<file path="src/rtl/display_scan_n.sv">
// Time-multiplexed seven-segment driver: scans N_DIGITS shadowed hex nibbles onto one
// active-low segment bus. Optional feature macro: LEADING_ZERO_BLANK_EN.
module display_scan_n #(
  parameter int unsigned N_DIGITS    = 4,
  parameter int unsigned DIG_W       = 4,
  parameter int unsigned REFRESH_DIV = 50000,
  localparam int unsigned IDX_W      = (N_DIGITS > 1) ? $clog2(N_DIGITS) : 1
) (
  input  logic                      clk,
  input  logic                      rst,
  input  logic [N_DIGITS*DIG_W-1:0] num_all,
  input  logic                      load,
  input  logic                      en,
  output logic [6:0]                seg,
  output logic [N_DIGITS-1:0]       an,
  output logic [IDX_W-1:0]          digit_idx,
  output logic                      frame_done
);

  localparam int unsigned PRE_W = $clog2(REFRESH_DIV);
  localparam logic [PRE_W-1:0] PreMax = PRE_W'(REFRESH_DIV - 1);
  localparam logic [IDX_W-1:0] IdxMax = IDX_W'(N_DIGITS - 1);

  logic [PRE_W-1:0]          prescaler_q;
  logic [IDX_W-1:0]          idx_q;
  logic [N_DIGITS*DIG_W-1:0] shadow_q;
  logic                      tick;
  logic [DIG_W-1:0]          cur;
  logic                      blank;
  logic [6:0]                seg_d;
  logic [N_DIGITS-1:0]       an_d;
`ifdef LEADING_ZERO_BLANK_EN
  logic [IDX_W-1:0]          lead;
`endif

  assign tick = (prescaler_q == PreMax);

  function automatic logic [6:0] enc(input logic [3:0] v);
    logic [6:0] s;
    unique case (v)
      4'h0: s = 7'h40;
      4'h1: s = 7'h79;
      4'h2: s = 7'h24;
      4'h3: s = 7'h30;
      4'h4: s = 7'h19;
      4'h5: s = 7'h12;
      4'h6: s = 7'h02;
      4'h7: s = 7'h78;
      4'h8: s = 7'h00;
      4'h9: s = 7'h10;
      4'hA: s = 7'h08;
      4'hB: s = 7'h03;
      4'hC: s = 7'h46;
      4'hD: s = 7'h21;
      4'hE: s = 7'h06;
      4'hF: s = 7'h0E;
      default: s = 7'h7F;
    endcase
    return s;
  endfunction

  always_comb begin
    cur = '0;
    for (int k = 0; k < N_DIGITS; k++) begin
      if (idx_q == IDX_W'(k)) cur = shadow_q[k*DIG_W +: DIG_W];
    end
    // Any bit above the low nibble blanks the digit.
    blank = ((cur >> 4) != '0);
`ifdef LEADING_ZERO_BLANK_EN
    lead = '0;
    for (int k = 0; k < N_DIGITS; k++) begin
      if (shadow_q[k*DIG_W +: DIG_W] != '0) lead = IDX_W'(k);
    end
    if (idx_q > lead) blank = 1'b1;
`endif
    seg_d = blank ? 7'h7F : enc(cur[3:0]);
    for (int k = 0; k < N_DIGITS; k++) begin
      an_d[k] = (idx_q != IDX_W'(k));
    end
  end

  always_ff @(posedge clk) begin
    if (rst) begin
      prescaler_q <= '0;
      idx_q       <= '0;
      shadow_q    <= '0;
      seg         <= 7'h7F;
      an          <= '1;
      digit_idx   <= '0;
      frame_done  <= 1'b0;
    end else begin
      prescaler_q <= tick ? '0 : prescaler_q + 1'b1;
      if (tick) idx_q <= (idx_q == IdxMax) ? '0 : idx_q + 1'b1;
      frame_done <= tick && (idx_q == IdxMax);
      if (load) shadow_q <= num_all;
      // Enable gates only the outputs; the scan keeps its phase.
      seg       <= en ? seg_d : 7'h7F;
      an        <= en ? an_d : '1;
      digit_idx <= idx_q;
    end
  end

endmodule

</file>
<file path="config.mk">
export PLATFORM = ihp-sg13g2
export DESIGN_NAME = display_scan_n
export DESIGN_NICKNAME = d
export VERILOG_FILES = /design/src/rtl/display_scan_n.sv
export SDC_FILE = /design/constraint.sdc
export NUM_CORES = 1
export LEC_CHECK = 0
export BUFFER_PORTS_ARGS = -buffer_cell sg13g2_buf_1
export CORE_MARGIN = 20
export CORE_UTILIZATION = 35
export CTS_CLUSTER_DIAMETER = 200
export DETAILED_ROUTE_END_ITERATION = 10
export PLACE_DENSITY = 0.62
export SYNTH_ARGS = -nofsm -noshare
export SYNTH_HDL_FRONTEND = slang
export SYNTH_SLANG_ARGS = --single-unit
</file>
<file path="constraint.sdc">
create_clock -name clk -period 2.4 [get_ports clk]
set_input_delay 0.6 -clock clk [delete_from_list [all_inputs] [get_ports clk]]
set_output_delay 0.6 -clock clk [all_outputs]
set_load 0.005 [all_outputs]
</file>
<file path="ihp-sg13g2_excerpts/config.mk">
# Excerpt of ihp-sg13g2/config.mk
# A value set with ?= is a default, which the design's own settings replace.
export DONT_USE_CELLS += \
sg13g2_lgcp_1 \
sg13g2_sighold \
sg13g2_slgcp_1 \
sg13g2_dfrbp_2
export CORE_MARGIN ?= 17.5
export PLACE_DENSITY ?= 0.65
export MIN_ROUTING_LAYER    ?= Metal2
export MAX_ROUTING_LAYER    ?= Metal5
</file>
<file path="ihp-sg13g2_excerpts/tech.lef">
# Excerpt of ihp-sg13g2/lef/sg13g2_tech.lef
LAYER Metal2
  TYPE ROUTING ;
  DIRECTION VERTICAL ;
  PITCH 0.48 ;
  WIDTH 0.20 ;
END Metal2
LAYER Metal3
  TYPE ROUTING ;
  DIRECTION HORIZONTAL ;
  PITCH 0.42 ;
  WIDTH 0.20 ;
END Metal3
LAYER Metal4
  TYPE ROUTING ;
  DIRECTION VERTICAL ;
  PITCH 0.48 ;
  WIDTH 0.20 ;
END Metal4
LAYER Metal5
  TYPE ROUTING ;
  DIRECTION HORIZONTAL ;
  PITCH 0.42 ;
  WIDTH 0.20 ;
END Metal5
# Excerpt of ihp-sg13g2/lef/sg13g2_stdcell.lef
SITE CoreSite
  CLASS CORE ;
  SIZE 0.48 BY 3.78 ;
END CoreSite
</file>
<file path="ihp-sg13g2_excerpts/setRC.tcl">
# Excerpt of ihp-sg13g2/setRC.tcl
# Resistance in kohm and capacitance in pF, per um of wire. Final timing uses extracted values instead.
set_layer_rc -layer Metal2 -resistance 2.53519E-03 -capacitance 1.69121E-04
set_layer_rc -layer Metal3 -resistance 1.54329E-03 -capacitance 1.82832E-04
set_layer_rc -layer Metal4 -resistance 6.31424E-04 -capacitance 1.66454E-04
set_layer_rc -layer Metal5 -resistance 6.84051E-04 -capacitance 8.57431E-05
set_wire_rc -signal -resistance 2.07259E-03 -capacitance 1.73072E-04
set_wire_rc -clock -resistance 2.48603E-03 -capacitance 1.44812E-04
</file>
<file path="ihp-sg13g2_excerpts/cells.lib">
/* An excerpt, not the whole library; the values are those that the flow read. It holds, for a
   selection of cell families, the type with the most total area after synthesis of run 1. Some
   cells of the worst setup path after layout of run 1 are included. Some of that path's arcs have
   their delay table, in full. Of an arc's conditions, only those that set its delay on the path are
   kept. Further tables are examples, with their first few index points only. Other cells,
   attributes and tables are omitted. */
/* ihp-sg13g2/lib/sg13g2_stdcell_typ_1p20V_25C.lib */
library (sg13g2_stdcell_typ_1p20V_25C) {
  delay_model : table_lookup;
  capacitive_load_unit (1,pf);
  leakage_power_unit : "1pW";
  time_unit : "1ns";
  voltage_unit : "1V";
  input_threshold_pct_fall : 50;
  input_threshold_pct_rise : 50;
  nom_temperature : 25;
  nom_voltage : 1.2;
  output_threshold_pct_fall : 50;
  output_threshold_pct_rise : 50;
  slew_lower_threshold_pct_fall : 20;
  slew_lower_threshold_pct_rise : 20;
  slew_upper_threshold_pct_fall : 80;
  slew_upper_threshold_pct_rise : 80;
  operating_conditions (sg13g2_stdcell_typ_1p20V_25C) {
    process : 1;
    temperature : 25;
    voltage : 1.2;
  }
  power_lut_template (POWER_7x7ds1) {
    variable_1 : input_transition_time;
    variable_2 : total_output_net_capacitance;
  }
  lu_table_template (TIMING_DELAY_7x7ds1) {
    variable_1 : input_net_transition;
    variable_2 : total_output_net_capacitance;
  }
  power_lut_template (passive_POWER_7x1ds1) {
    variable_1 : input_transition_time;
  }
  cell (sg13g2_a21oi_1) {
    area : 9.072;
    cell_leakage_power : 114.477;
    pin (Y) {
      direction : "output";
      function : "!((A1*A2)+B1)";
    }
    pin (A1) {
      direction : "input";
      capacitance : 0.00301392;
      rise_capacitance : 0.00298592;
      fall_capacitance : 0.00304192;
    }
    pin (A2) {
      direction : "input";
      capacitance : 0.00304949;
      rise_capacitance : 0.00309582;
      fall_capacitance : 0.00300316;
    }
    pin (B1) {
      direction : "input";
      capacitance : 0.00287829;
      rise_capacitance : 0.0029488;
      fall_capacitance : 0.00280779;
    }
  }
  cell (sg13g2_a221oi_1) {
    area : 14.5152;
    pin (Y) {
      direction : "output";
      function : "!((A1*A2)+(B1*B2)+C1)";
      timing () {
        related_pin : "B1";
        timing_sense : negative_unate;
        timing_type : combinational;
        when : "(A1 * !A2 * B2 * !C1)";
        cell_fall (TIMING_DELAY_7x7ds1) {
          index_1 ("0.0186, 0.0966, 0.174, 0.3294, 0.6408, 1.263, 2.5074");
          index_2 ("0.001, 0.0234, 0.039, 0.0648, 0.108, 0.18, 0.3");
          values ( \
            "0.0456987, 0.140543, 0.204977, 0.311165, 0.488858, 0.783945, 1.27583", \
            "0.0772352, 0.182867, 0.247744, 0.354006, 0.531577, 0.826971, 1.31864", \
            "0.0973099, 0.22022, 0.288454, 0.39594, 0.573366, 0.868583, 1.36089", \
            "0.125271, 0.279726, 0.35872, 0.474954, 0.656384, 0.951571, 1.4426", \
            "0.164035, 0.369101, 0.468489, 0.607673, 0.810948, 1.11896, 1.61198", \
            "0.214233, 0.495308, 0.626451, 0.807252, 1.05676, 1.41303, 1.94152", \
            "0.276867, 0.662791, 0.844992, 1.08689, 1.41815, 1.86809, 2.49803" \
          );
        }
      }
    }
    pin (A1) {
      direction : "input";
      capacitance : 0.00296655;
      rise_capacitance : 0.00294125;
      fall_capacitance : 0.00299185;
    }
    pin (A2) {
      direction : "input";
      capacitance : 0.00300247;
      rise_capacitance : 0.00305076;
      fall_capacitance : 0.00295419;
    }
    pin (B1) {
      direction : "input";
      capacitance : 0.00292453;
      rise_capacitance : 0.00291621;
      fall_capacitance : 0.00293285;
    }
    pin (B2) {
      direction : "input";
      capacitance : 0.00302059;
      rise_capacitance : 0.00308525;
      fall_capacitance : 0.00295594;
    }
    pin (C1) {
      direction : "input";
      capacitance : 0.0028559;
      rise_capacitance : 0.00293337;
      fall_capacitance : 0.00277843;
    }
  }
  cell (sg13g2_dfrbpq_1) {
    area : 48.9888;
    cell_leakage_power : 510.516;
    pin (Q) {
      direction : "output";
      function : "IQ";
    }
    pin (CLK) {
      direction : "input";
      capacitance : 0.00276968;
      rise_capacitance : 0.00296935;
      fall_capacitance : 0.00253673;
      internal_power () {
        rise_power (passive_POWER_7x1ds1) {
          index_1 ("0.0186, 0.0966");
          values ( \
            "0.0110468, 0.0106605" \
          );
        }
      }
    }
    pin (D) {
      direction : "input";
      capacitance : 0.00141962;
      rise_capacitance : 0.00140953;
      fall_capacitance : 0.00142972;
    }
    pin (RESET_B) {
      direction : "input";
      capacitance : 0.00508666;
      rise_capacitance : 0.00509659;
      fall_capacitance : 0.00507838;
    }
    ff (IQ,IQN) {
      clear : "RESET_B'";
      clocked_on : "CLK";
      next_state : "D";
    }
  }
  cell (sg13g2_nand2_1) {
    area : 7.2576;
    cell_leakage_power : 81.2456;
    pin (Y) {
      direction : "output";
      function : "!(A*B)";
      internal_power () {
        related_pin : "B";
        rise_power (POWER_7x7ds1) {
          index_1 ("0.0186, 0.0966");
          index_2 ("0.001, 0.0234, 0.039");
          values ( \
            "0.00191815, 0.00206323, 0.00203896", \
            "0.00176814, 0.00192937, 0.00193448" \
          );
        }
      }
    }
    pin (A) {
      direction : "input";
      capacitance : 0.00288593;
      rise_capacitance : 0.00292764;
      fall_capacitance : 0.00284422;
    }
    pin (B) {
      direction : "input";
      capacitance : 0.00297812;
      rise_capacitance : 0.00309603;
      fall_capacitance : 0.0028602;
    }
  }
  cell (sg13g2_nand2b_1) {
    area : 9.072;
    pin (Y) {
      direction : "output";
      function : "!(!A_N*B)";
      timing () {
        related_pin : "A_N";
        timing_sense : positive_unate;
        timing_type : combinational;
        cell_fall (TIMING_DELAY_7x7ds1) {
          index_1 ("0.0186, 0.0966, 0.174, 0.3294, 0.6408, 1.263, 2.5074");
          index_2 ("0.001, 0.0234, 0.039, 0.0648, 0.108, 0.18, 0.3");
          values ( \
            "0.0626503, 0.158686, 0.222765, 0.32854, 0.505194, 0.799829, 1.29049", \
            "0.0948581, 0.191487, 0.25572, 0.361616, 0.538731, 0.83314, 1.32399", \
            "0.11484, 0.211766, 0.276001, 0.381948, 0.558875, 0.853438, 1.34449", \
            "0.142651, 0.240671, 0.305152, 0.411212, 0.588038, 0.882696, 1.37386", \
            "0.179495, 0.280579, 0.34457, 0.450354, 0.627321, 0.922105, 1.41301", \
            "0.224471, 0.333789, 0.397423, 0.502937, 0.67897, 0.973889, 1.46451", \
            "0.27708, 0.403655, 0.467955, 0.573956, 0.750569, 1.04411, 1.53455" \
          );
        }
      }
    }
    pin (A_N) {
      direction : "input";
      capacitance : 0.00224218;
      rise_capacitance : 0.0022721;
      fall_capacitance : 0.00221226;
    }
    pin (B) {
      direction : "input";
      capacitance : 0.00302537;
      rise_capacitance : 0.00314371;
      fall_capacitance : 0.00290704;
    }
  }
  cell (sg13g2_nor2_1) {
    area : 7.2576;
    cell_leakage_power : 82.9235;
    pin (Y) {
      direction : "output";
      function : "!(A+B)";
    }
    pin (A) {
      direction : "input";
      capacitance : 0.00304068;
      rise_capacitance : 0.00301218;
      fall_capacitance : 0.00306918;
    }
    pin (B) {
      direction : "input";
      capacitance : 0.00291906;
      rise_capacitance : 0.00299277;
      fall_capacitance : 0.00284534;
    }
  }
  cell (sg13g2_o21ai_1) {
    area : 9.072;
    pin (Y) {
      direction : "output";
      function : "!((A1+A2)*B1)";
      timing () {
        related_pin : "A2";
        timing_sense : negative_unate;
        timing_type : combinational;
        cell_rise (TIMING_DELAY_7x7ds1) {
          index_1 ("0.0186, 0.0966, 0.174, 0.3294, 0.6408, 1.263, 2.5074");
          index_2 ("0.001, 0.0234, 0.039, 0.0648, 0.108, 0.18, 0.3");
          values ( \
            "0.0584838, 0.216364, 0.323736, 0.501108, 0.797254, 1.29094, 2.11355", \
            "0.0878974, 0.251992, 0.359716, 0.537206, 0.834034, 1.32767, 2.1505", \
            "0.108542, 0.286795, 0.394957, 0.572486, 0.869307, 1.3633, 2.186", \
            "0.138326, 0.351492, 0.466028, 0.646014, 0.942668, 1.43697, 2.25916", \
            "0.182284, 0.454787, 0.590403, 0.787454, 1.09313, 1.58775, 2.4096", \
            "0.246029, 0.602823, 0.773941, 1.01491, 1.36082, 1.8818, 2.7062", \
            "0.341258, 0.812032, 1.03885, 1.34698, 1.78162, 2.39048, 3.28783" \
          );
        }
      }
    }
    pin (A1) {
      direction : "input";
      capacitance : 0.00337155;
      rise_capacitance : 0.00346418;
      fall_capacitance : 0.00327892;
    }
    pin (A2) {
      direction : "input";
      capacitance : 0.0033406;
      rise_capacitance : 0.00352754;
      fall_capacitance : 0.00315366;
    }
    pin (B1) {
      direction : "input";
      capacitance : 0.00320963;
      rise_capacitance : 0.00329962;
      fall_capacitance : 0.00311964;
    }
  }
}
</file>
**The excerpt's cells in the synthesized netlist of run 1**

Cells by type:

| cell type | count | area of all instances (µm²) |
|---|---|---|
| dfrbpq_1 | 48 | 2351.5 |
| nand2_1 | 36 | 261.3 |
| a21oi_1 | 20 | 181.4 |
| nand2b_1 | 20 | 181.4 |
| nor2_1 | 22 | 159.7 |
| o21ai_1 | 6 | 54.4 |
| a221oi_1 | 1 | 14.5 |
| types not in the excerpt (22) | 72 | 890.9 |
| total | 225 | 4095.1 |

**Slew, load and delay along the final worst setup path of run 1**

Loads are pin plus wire capacitance. Wire resistance can move a delay away from a plain table lookup.

- Kind: register to register
- Clock arrival at the launching flip-flop: 0.2261 ns

Arcs:

| cell type | arc | transitions | input wire delay (ns) | slew at the input (ns) | load (pF) | cell delay (ns) | arrival at the output (ns) |
|---|---|---|---|---|---|---|---|
| dfrbpq_1 | CLK -> Q | rise -> rise | 0.0000 | 0.0452 | 0.0537 | 0.3184 | 0.5445 |
| mux4_1 | S0 -> X | rise -> fall | 0.0008 | 0.2217 | 0.0202 | 0.3398 | 0.8850 |
| buf_1 | A -> X | fall -> fall | 0.0005 | 0.0967 | 0.0212 | 0.1365 | 1.0220 |
| nand2b_1 | A_N -> Y | fall -> fall | 0.0001 | 0.0746 | 0.0112 | 0.1296 | 1.1517 |
| o21ai_1 | A2 -> Y | fall -> rise | 0.0001 | 0.0871 | 0.0041 | 0.1068 | 1.2585 |
| a221oi_1 | B1 -> Y | rise -> fall | 0.0000 | 0.0845 | 0.0052 | 0.0918 | 1.3504 |
| inv_1 | A -> Y | fall -> rise | 0.0001 | 0.0990 | 0.0016 | 0.0427 | 1.3931 |

- Arrival: 1.3931 ns
- Required time: 2.5131 ns
- Slack: 1.1199 ns

==> flow_summary.toml, run 1 <==
[min_path]
min-delay-start = "shadow_q[13]"
worstHoldPathType = "register to register"
hold_depth = 2
hold_end = "shadow_q[13]"

[layout]
layout_common_cells = "48 x dfrbpq_1, 48 x tiehi, 45 x buf_1, 36 x nand2_1, 22 x nor2_1"
multiInputGateArea_sq_um = 1590
syn_to_final_growth_pct = 16.9
nets = 337
fillCellCount = 667
regArea_sq_um = 2350
num_antenna_cells = 0
drive_gt1_frac = 0.0349
fin_util = 0.434

[detailed_routing]
drcViolationCount = 0
wl_metal2_um = 3150
post_drt_wl_per_cell_um = 18.5
vias_per_cell = 5.11
drt_pass1_iterations = 3
vias = 1609
postRouteAntennaNets = 0
drt_wl_total_um = 5840
drt_iter0_drc = 77
dr_wl_metal3_um = 2640
wl_metal4_um = 52

[clock_tree]
h-tree-depth = 3
cts_tree = "built"
cts_root_buffer = "buf_4"
cts_buffer_depth = 2
cts_num_sinks = 48
clkSlewWorstSetupHoldPaths_ps = 50
cts_resized = 0
clk_latency_ps = 230
numCtsBuffers = 9
holdBufCountCts = 0
cts_setup_buffers = 0

[sta]
rsz0062_at_grt = "false"
fin_crit_sh = 0.533
setup_viol = 0
holdWs_ps = 308
finClkSkew_ps = 4.01
tightest_slew_ps = 282
fin_crit_ps = 1280
fmax_mhz = 781
fin_tns_setup_ps = 0
slew_headroom = 0.888
drv_fanout = 0
finalHoldViolCount = 0
slew_violations = 0

[setup_path]
worstSetupStartpoint = "idx_q[0]"
required_ps = 2510
path_class = "register to register"
r2r_cells = 6
startpoint_type = "register"
rr_endpoint = "seg[1]"
r2r_slack_ps = 1120
crit_path_end_kind = "register"
arrival_ps = 1390
critPathMaxFanout = 6
r2r_start = "idx_q[0]"

[global_routing]
antenna_found_initial = 0
grt_start_max_net_pins = 9
globalRouteOverflowTotal = 0
grt.total_usage = 0.0387
grt_pass1_wl_um = 9430
grt_pass1_vias = 1672

[pwr]
intPower_mw = 1.26
power.switching_mw = 0.215
power_mw = 1.47
cellLeakagePower_nw = 406
power_frac_seq = 0.745
ir_drop_v = 0.00430
swShare = 0.146
power_frac_clock = 0.205
combPwrFrac = 0.050
power_density_nw_per_um2 = 308

[logic_synthesis]
synth_xor_area_frac = 0.0567
synthCells = 225
synth-compound-area-share = 0.0704
synth-seq-area-share = 0.574
avgSynthCellArea_sq_um = 18.2
synthMuxAreaShare = 0.0372
ys_types = 29
yosys_register_bits = 48
synthSimpleGateAreaFrac = 0.223
syn-cell-area_sq_um = 4100
synth_comb_area_leader = "simple AND/OR/NAND/NOR gates"
ys.warnings.count = 1

[place]
place.gp.congestion = 0.488
numPortBuffers = 33
hpwlAfterDp_um = 4520

[outcome]
status = "completed"

[floorplanning]
taps = 0
io_pins = 34
fp.dieW_um = 148
num_rows = 27
dieArea_sq_um = 22000
core_area_sq_um = 11000
start_util = 0.372
die_height_um = 148

[run]
drv_cap = 0
## state kept, by name, indices dropped and copies added (netlist names)
| signal | flops |
|---|---|
| an | 4 |
| digit_idx | 2 |
| frame_done | 1 |
| idx_q | 2 |
| prescaler_q | 16 |
| seg | 7 |
| shadow_q | 16 |
## synthesized netlist by cell type
library cell,number,area share
nand2b_1,20,0.044
or3_1,1,0.0031
nor2_1,22,0.039
nand3_1,7,0.016
nor3_1,3,0.0066
a221oi_1,1,0.0035
a21o_1,3,0.0093
and2_1,1,0.0022
nor4_1,2,0.0053
buf_4,1,0.0035
or2_1,4,0.0089
inv_1,8,0.011
and3_1,1,0.0031
o21ai_1,6,0.013
nand2_1,36,0.064
a21oi_1,20,0.044
buf_2,2,0.0044
and4_1,3,0.011
xnor2_1,9,0.032
buf_1,7,0.012
tiehi,1,0.0018
nor2b_1,2,0.0044
nor4_2,1,0.0053
mux4_1,4,0.037
dfrbpq_1,48,0.57
nand4_1,3,0.0080
xor2_1,7,0.025
buf_8,1,0.0058
nor2_2,1,0.0027
## power groups by stage
stage          clock, mW  combinational [mW]  sequential (mW)
3_3_place_gp           0              0.0726             1.11
6_report           0.302              0.0741             1.10
4_1_cts            0.316              0.0742             1.10
3_5_place_dp           0              0.0733             1.11
2_1_floorplan          0              0.0517             1.11
5_1_grt            0.341              0.0844             1.10
## per-stage QoR
| step | setup WS (ps) | instances | cell area [sq um] |
|---|---|---|---|
| after floorplan | 1220 | 272 | 4440 |
| after global placement | 975 | 306 | 4660 |
| after detailed placement | 948 | 306 | 4660 |
| after CTS | 1110 | 315 | 4790 |
| after global routing | 1040 | 315 | 4790 |
| final | 1120 | 315 | 4790 |
## layer usage
| metal | vias to the layer above | GRT usage | share of wire |
|---|---|---|---|
| Metal5 | - | 0 | 0 |
| Metal4 | 0 | 0 | 0.0089 |
| Metal3 | 14 | 0.0624 | 0.45 |
| Metal2 | 675 | 0.0966 | 0.54 |
| Metal1 | 920 | - | - |
## layout make-up
class	count	share of cell area
Sequential cell	48	0.491
Multi-Input combinational cell	157	0.331
Tie cell	48	0.0728
Timing Repair Buffer	45	0.0682
Clock buffer	9	0.0273
Inverter	8	0.00910
## worst max path at each step
stage	endpoint	slack, ps	cells past startpoint
after floorplan	seg[0]	1220	5
after global placement	shadow_q[10]	980	5
after detailed placement	shadow_q[14]	950	5
after CTS	seg[1]	1110	6
after global routing	seg[6]	1040	5
final	seg[1]	1120	6
## kinds of logic after synthesis
logic type / count (synthesis)
AO/OA/AOI/OAI: 30
XOR/XNOR: 16
buffers and inverters: 19
flip-flops: 48
multiplexers: 4
other: 1
AND/OR/NAND/NOR: 107
## worst max-delay path: stages (launching register included)
cell and delay [ps]:
dfrbpq_1 320, mux4_1 340, buf_1 140, nand2b_1 130
o21ai_1 110, a221oi_1 90, inv_1 40
No activity file was read; power rests on OpenSTA's default activity.
==> run 2: changes to the inputs <==
clock period = 1.24 ns   (was 2.4 ns; I/O delays follow)
==> run 2 against run 1 <==
  * Combinational power increased by 100%
  * Cell count is 2.9% higher
  * Clock power grew 94%
  * Largest power group unchanged
  * Sequential cell count did not move
  * Non-clock buffer count is 9 higher
  * Setup slack got worse by 1000 ps
==> flow_summary.toml, run 2 (synthesized netlist as in run 1, its figures left out) <==
[clock_tree]
cts_resized = 0
cts_num_sinks = 48
cts_root_buffer = "buf_4"
numCtsBuffers = 9
clk_latency_ps = 230
cts_tree = "built"
cts_setup_buffers = 0
cts_buffer_depth = 2
h-tree-depth = 3
holdBufCountCts = 0
clkSlewWorstSetupHoldPaths_ps = 50

[setup_path]
worstPathCellList = "mux4_1, buf_1, nand2_1, nor3_1, or3_1"
cp_slowest_cell = "mux4_1"
critPathMaxFanout = 5
r2r_slack_ps = 120
startpoint_type = "register"
path_class = "register to register"
required_ps = 1360
slowest_delay_ps = 260
arrival_ps = 1240
crit_path_end_kind = "register"

[detailed_routing]
post_drt_wl_per_cell_um = 18.4
drcViolationCount = 0
drt_pass1_iterations = 4
vias = 1615
postRouteAntennaNets = 0
vias_per_cell = 4.98
drt_iter0_drc = 60
drt_wl_total_um = 5970

[layout]
num_antenna_cells = 0
final_common_cell = "buf_1"
syn_to_final_growth_pct = 18.7
fin_util = 0.441
top_regs = "prescaler_q (16), shadow_q (16), seg (7)"
drive_gt1_frac = 0.0432
nets = 346
layout_common_cells = "52 x buf_1, 48 x tiehi, 47 x dfrbpq_1, 36 x nand2_1, 22 x nor2_1"

[floorplanning]
core_area_sq_um = 11000
num_rows = 27
start_util = 0.372
io_pins = 34
taps = 0
fp.dieW_um = 148
dieArea_sq_um = 22000
die_height_um = 148

[sta]
fmax_mhz = 895
setup_viol = 0
worst_slack_ps = 123
tightest_slew_ps = 264
fin_crit_sh = 0.901
finClkSkew_ps = 3.37
finalHoldViolCount = 0
fin_crit_ps = 1120
fin_tns_setup_ps = 0
slew_violations = 0
slew_headroom = 0.895
drv_fanout = 0
rsz0062_at_grt = "false"

[global_routing]
antenna_found_initial = 0
grt_start_max_net_pins = 9
globalRouteOverflowTotal = 0
grt_pass1_vias = 1787
grt.total_usage = 0.0400
grt_pass1_wl_um = 9840

[pwr]
cellLeakagePower_nw = 396
power_mw = 2.86
power_density_nw_per_um2 = 588
ir_drop_v = 0.00505

[run]
drv_cap = 0

[outcome]
status = "completed"

[min_path]
worstHoldPathType = "input pin to register"

[place]
place.gp.congestion = 0.480
numPortBuffers = 33
hpwlAfterDp_um = 4670
place_ws_ps = 61.9
## run 2: cell count changes in the layout (fill, tap and decap cells not counted), sizes merged
cell  change
buf       +9
## run 2: routing by layer
metal	GRT usage	up-vias	wire [um]
Metal5	0	-	0
Metal4	0	0	0
Metal3	0.0699	0	2860
Metal2	0.0923	678	3110
Metal1	-	937	-
## run 2: layout make-up
type	count	area, sq um
Timing Repair Buffer	54	401
Tie cell	48	348
Inverter	8	43.5
Multi-Input combinational cell	157	1590
Fill cell	694	6160
Clock buffer	9	131
Sequential cell	48	2350
## run 2: worst max-delay path, delay by kind of cell, from the launching register on
| family | cells | cell delay (ps) |
|---|---|---|
| buffers and inverters | 1 | 140 |
| multiplexers | 1 | 260 |
| flip-flops | 1 | 230 |
| AND/OR/NAND/NOR | 3 | 380 |
## run 2: metrics by stage
stage / area (sq um) / cells / hold slack, ps
final: 4860 / 324 / 242
after global routing: 4860 / 324 / 224
after CTS: 4860 / 324 / 235
after detailed placement: 4730 / 315 / 298
after global placement: 4730 / 315 / 293
after floorplan: 4440 / 272 / 280
## run 2: where the power goes
| part | switching, mW | internal (mW) |
|---|---|---|
| combinational | 0.0862 | 0.0650 |
| sequential | 0.0138 | 2.11 |
| clock | 0.320 | 0.267 |
## run 2: worst paths after layout
check	start	endpoint	cells after the start
max reg2reg	idx_q[0]	seg[5]	5
min	num_all[8]	shadow_q[8]	3
max	idx_q[0]	seg[5]	5
min reg2reg	shadow_q[14]	shadow_q[14]	2
==> run 3: changes to the inputs <==
PLACE_DENSITY = 0.54   (was 0.62)
==> run 3 against run 2 <==
  * Clock power about the same
  * Setup slack worse by 19 ps
  * Sequential cell count unchanged
  * First-iteration DRC count increased by 12%
  * Fmax down 1.7%
  * Final area increased by 1.2%
  * Sequential share of layout area decreased by 0.59 points
  * Largest power group unchanged
==> flow_summary.toml, run 3 (synthesized netlist as in run 1, its figures left out) <==
[outcome]
status = "completed"

[clock_tree]
holdBufCountCts = 0
cts_num_sinks = 48
cts_buffer_depth = 2
cts_root_buffer = "buf_4"
clk_latency_ps = 230
cts_tree = "built"
clkSlewWorstSetupHoldPaths_ps = 40
h-tree-depth = 3
numCtsBuffers = 9

[layout]
num_antenna_cells = 0
syn_to_final_growth_pct = 20.2
top_regs = "prescaler_q (16), shadow_q (16), seg (7)"
nets = 355
fin_cells = 333
drive_gt1_frac = 0.0420
final_common_cell = "buf_1"
layout_common_cells = "61 x buf_1, 48 x tiehi, 47 x dfrbpq_1, 36 x nand2_1, 22 x nor2_1"

[setup_path]
crit_path_end_kind = "register"
path_class = "register to register"
r2r_cells = 7
startpoint_type = "register"
arrival_ps = 1250
critPathMaxFanout = 3
r2r_start = "prescaler_q[3]"
required_ps = 1350
r2r_slack_ps = 100
rr_endpoint = "prescaler_q[15]"

[global_routing]
antenna_found_initial = 0
grt_start_max_net_pins = 9
grt.total_usage = 0.0400
grt-busiest-layer = "Metal2"
use_metal2 = 0.0934
grt_pass1_vias = 1705
metal4_usage = 0
grt_pass1_wl_um = 9760
grt_use_metal3 = 0.0691
globalRouteOverflowTotal = 0

[floorplanning]
taps = 0
dieArea_sq_um = 22000
io_pins = 34
fp.dieW_um = 148
core_area_sq_um = 11000
die_height_um = 148
num_rows = 27
start_util = 0.372

[sta]
finClkSkew_ps = 4.80
finalHoldViolCount = 0
drv_fanout = 0
slew_headroom = 0.885
fin_crit_ps = 1140
fmax_mhz = 880
setup_viol = 0
holdWs_ps = 248
fin_crit_sh = 0.916
slew_violations = 0
tightest_slew_ps = 287

[run]
drv_cap = 0

[detailed_routing]
post_drt_wl_per_cell_um = 18.3
drt_pass1_iterations = 4
drcViolationCount = 0
postRouteAntennaNets = 0
drt_wl_total_um = 6090
vias = 1645
drt_iter0_drc = 67
vias_per_cell = 4.94

[pwr]
swShare = 0.146
power_frac_seq = 0.742
power_frac_clock = 0.204
intPower_mw = 2.44
ir_drop_v = 0.00592
power.switching_mw = 0.417
combPwrFrac = 0.054
power_density_nw_per_um2 = 581
cellLeakagePower_nw = 395

[min_path]
hold_end = "shadow_q[6]"
hold_depth = 3
worstHoldPathType = "input pin to register"
min-delay-start = "num_all[6]"

[place]
dp.cells = 322
hpwlAfterDp_um = 4850
place.gp.congestion = 0.480
numPortBuffers = 33
-- run 3: cell types whose count changed in the layout (fill, tap and decap cells not counted) --
cell	change
buf_1	+9
buf_2	+1
buf_4	-1
-- run 3: worst max-delay path, cell delays in order, from the launching register on --
cell      delay [ps]
dfrbpq_1         210
nand4_1          100
buf_2            110
nor4_2           170
buf_2            130
nand4_1          130
xnor2_1          130
nor2_2            50
-- run 3: stage by stage --
step | setup slack [ps] | power (mW) | area [sq um] | util | TNS, ps
floorplan | 153 | 2.25 | 4440 | - | 0
global placement | 102 | 2.30 | 4770 | 0.433 | 0
detailed placement | 61.8 | 2.30 | 4770 | 0.433 | 0
finish | 104 | 2.86 | 4920 | 0.447 | 0
CTS | 52.3 | 2.89 | 4900 | 0.445 | 0
global route | -6.94 | 2.97 | 4920 | 0.447 | -6.94
-- run 3: how the worst max path moves through the flow --
stage	start	to	slack (ps)
2_1_floorplan	idx_q[0]	seg[6]	150
3_3_place_gp	idx_q[0]	seg[1]	100
3_5_place_dp	idx_q[0]	seg[0]	60
4_1_cts	idx_q[0]	seg[0]	50
5_1_grt	prescaler_q[7]	prescaler_q[15]	-7
6_report	prescaler_q[3]	prescaler_q[15]	100
-- run 3: per-layer routing --
metal / up-vias / routed length [um]
Metal1: 956 / -
Metal2: 681 / 3120
Metal3: 8 / 2940
Metal4: 0 / 38
Metal5: - / 0
-- run 3: what timing repair did --
| action | 4_1_cts | 5_1_grt |
|---|---|---|
| setup endpoints to repair | 0 | 3 |
| setup buffers | 0 | 2 |
| gates resized for setup | 0 | 1 |
-- run 3: cell type report --
cell class,instances,area (sq um)
fillers,681,6100
tie cells,48,348
inverters,8,43.5
flip-flops and latches,48,2350
repair buffers,63,461
multi-input cells,157,1590
clock buffers,9,131
-- run 3: power groups by stage --
stage,clock network (mW),registers [mW],logic (mW)
detailed placement,0,2.15,0.154
floorplan,0,2.15,0.100
global route,0.671,2.12,0.175
CTS,0.610,2.12,0.155
finish,0.584,2.12,0.154
global placement,0,2.15,0.154
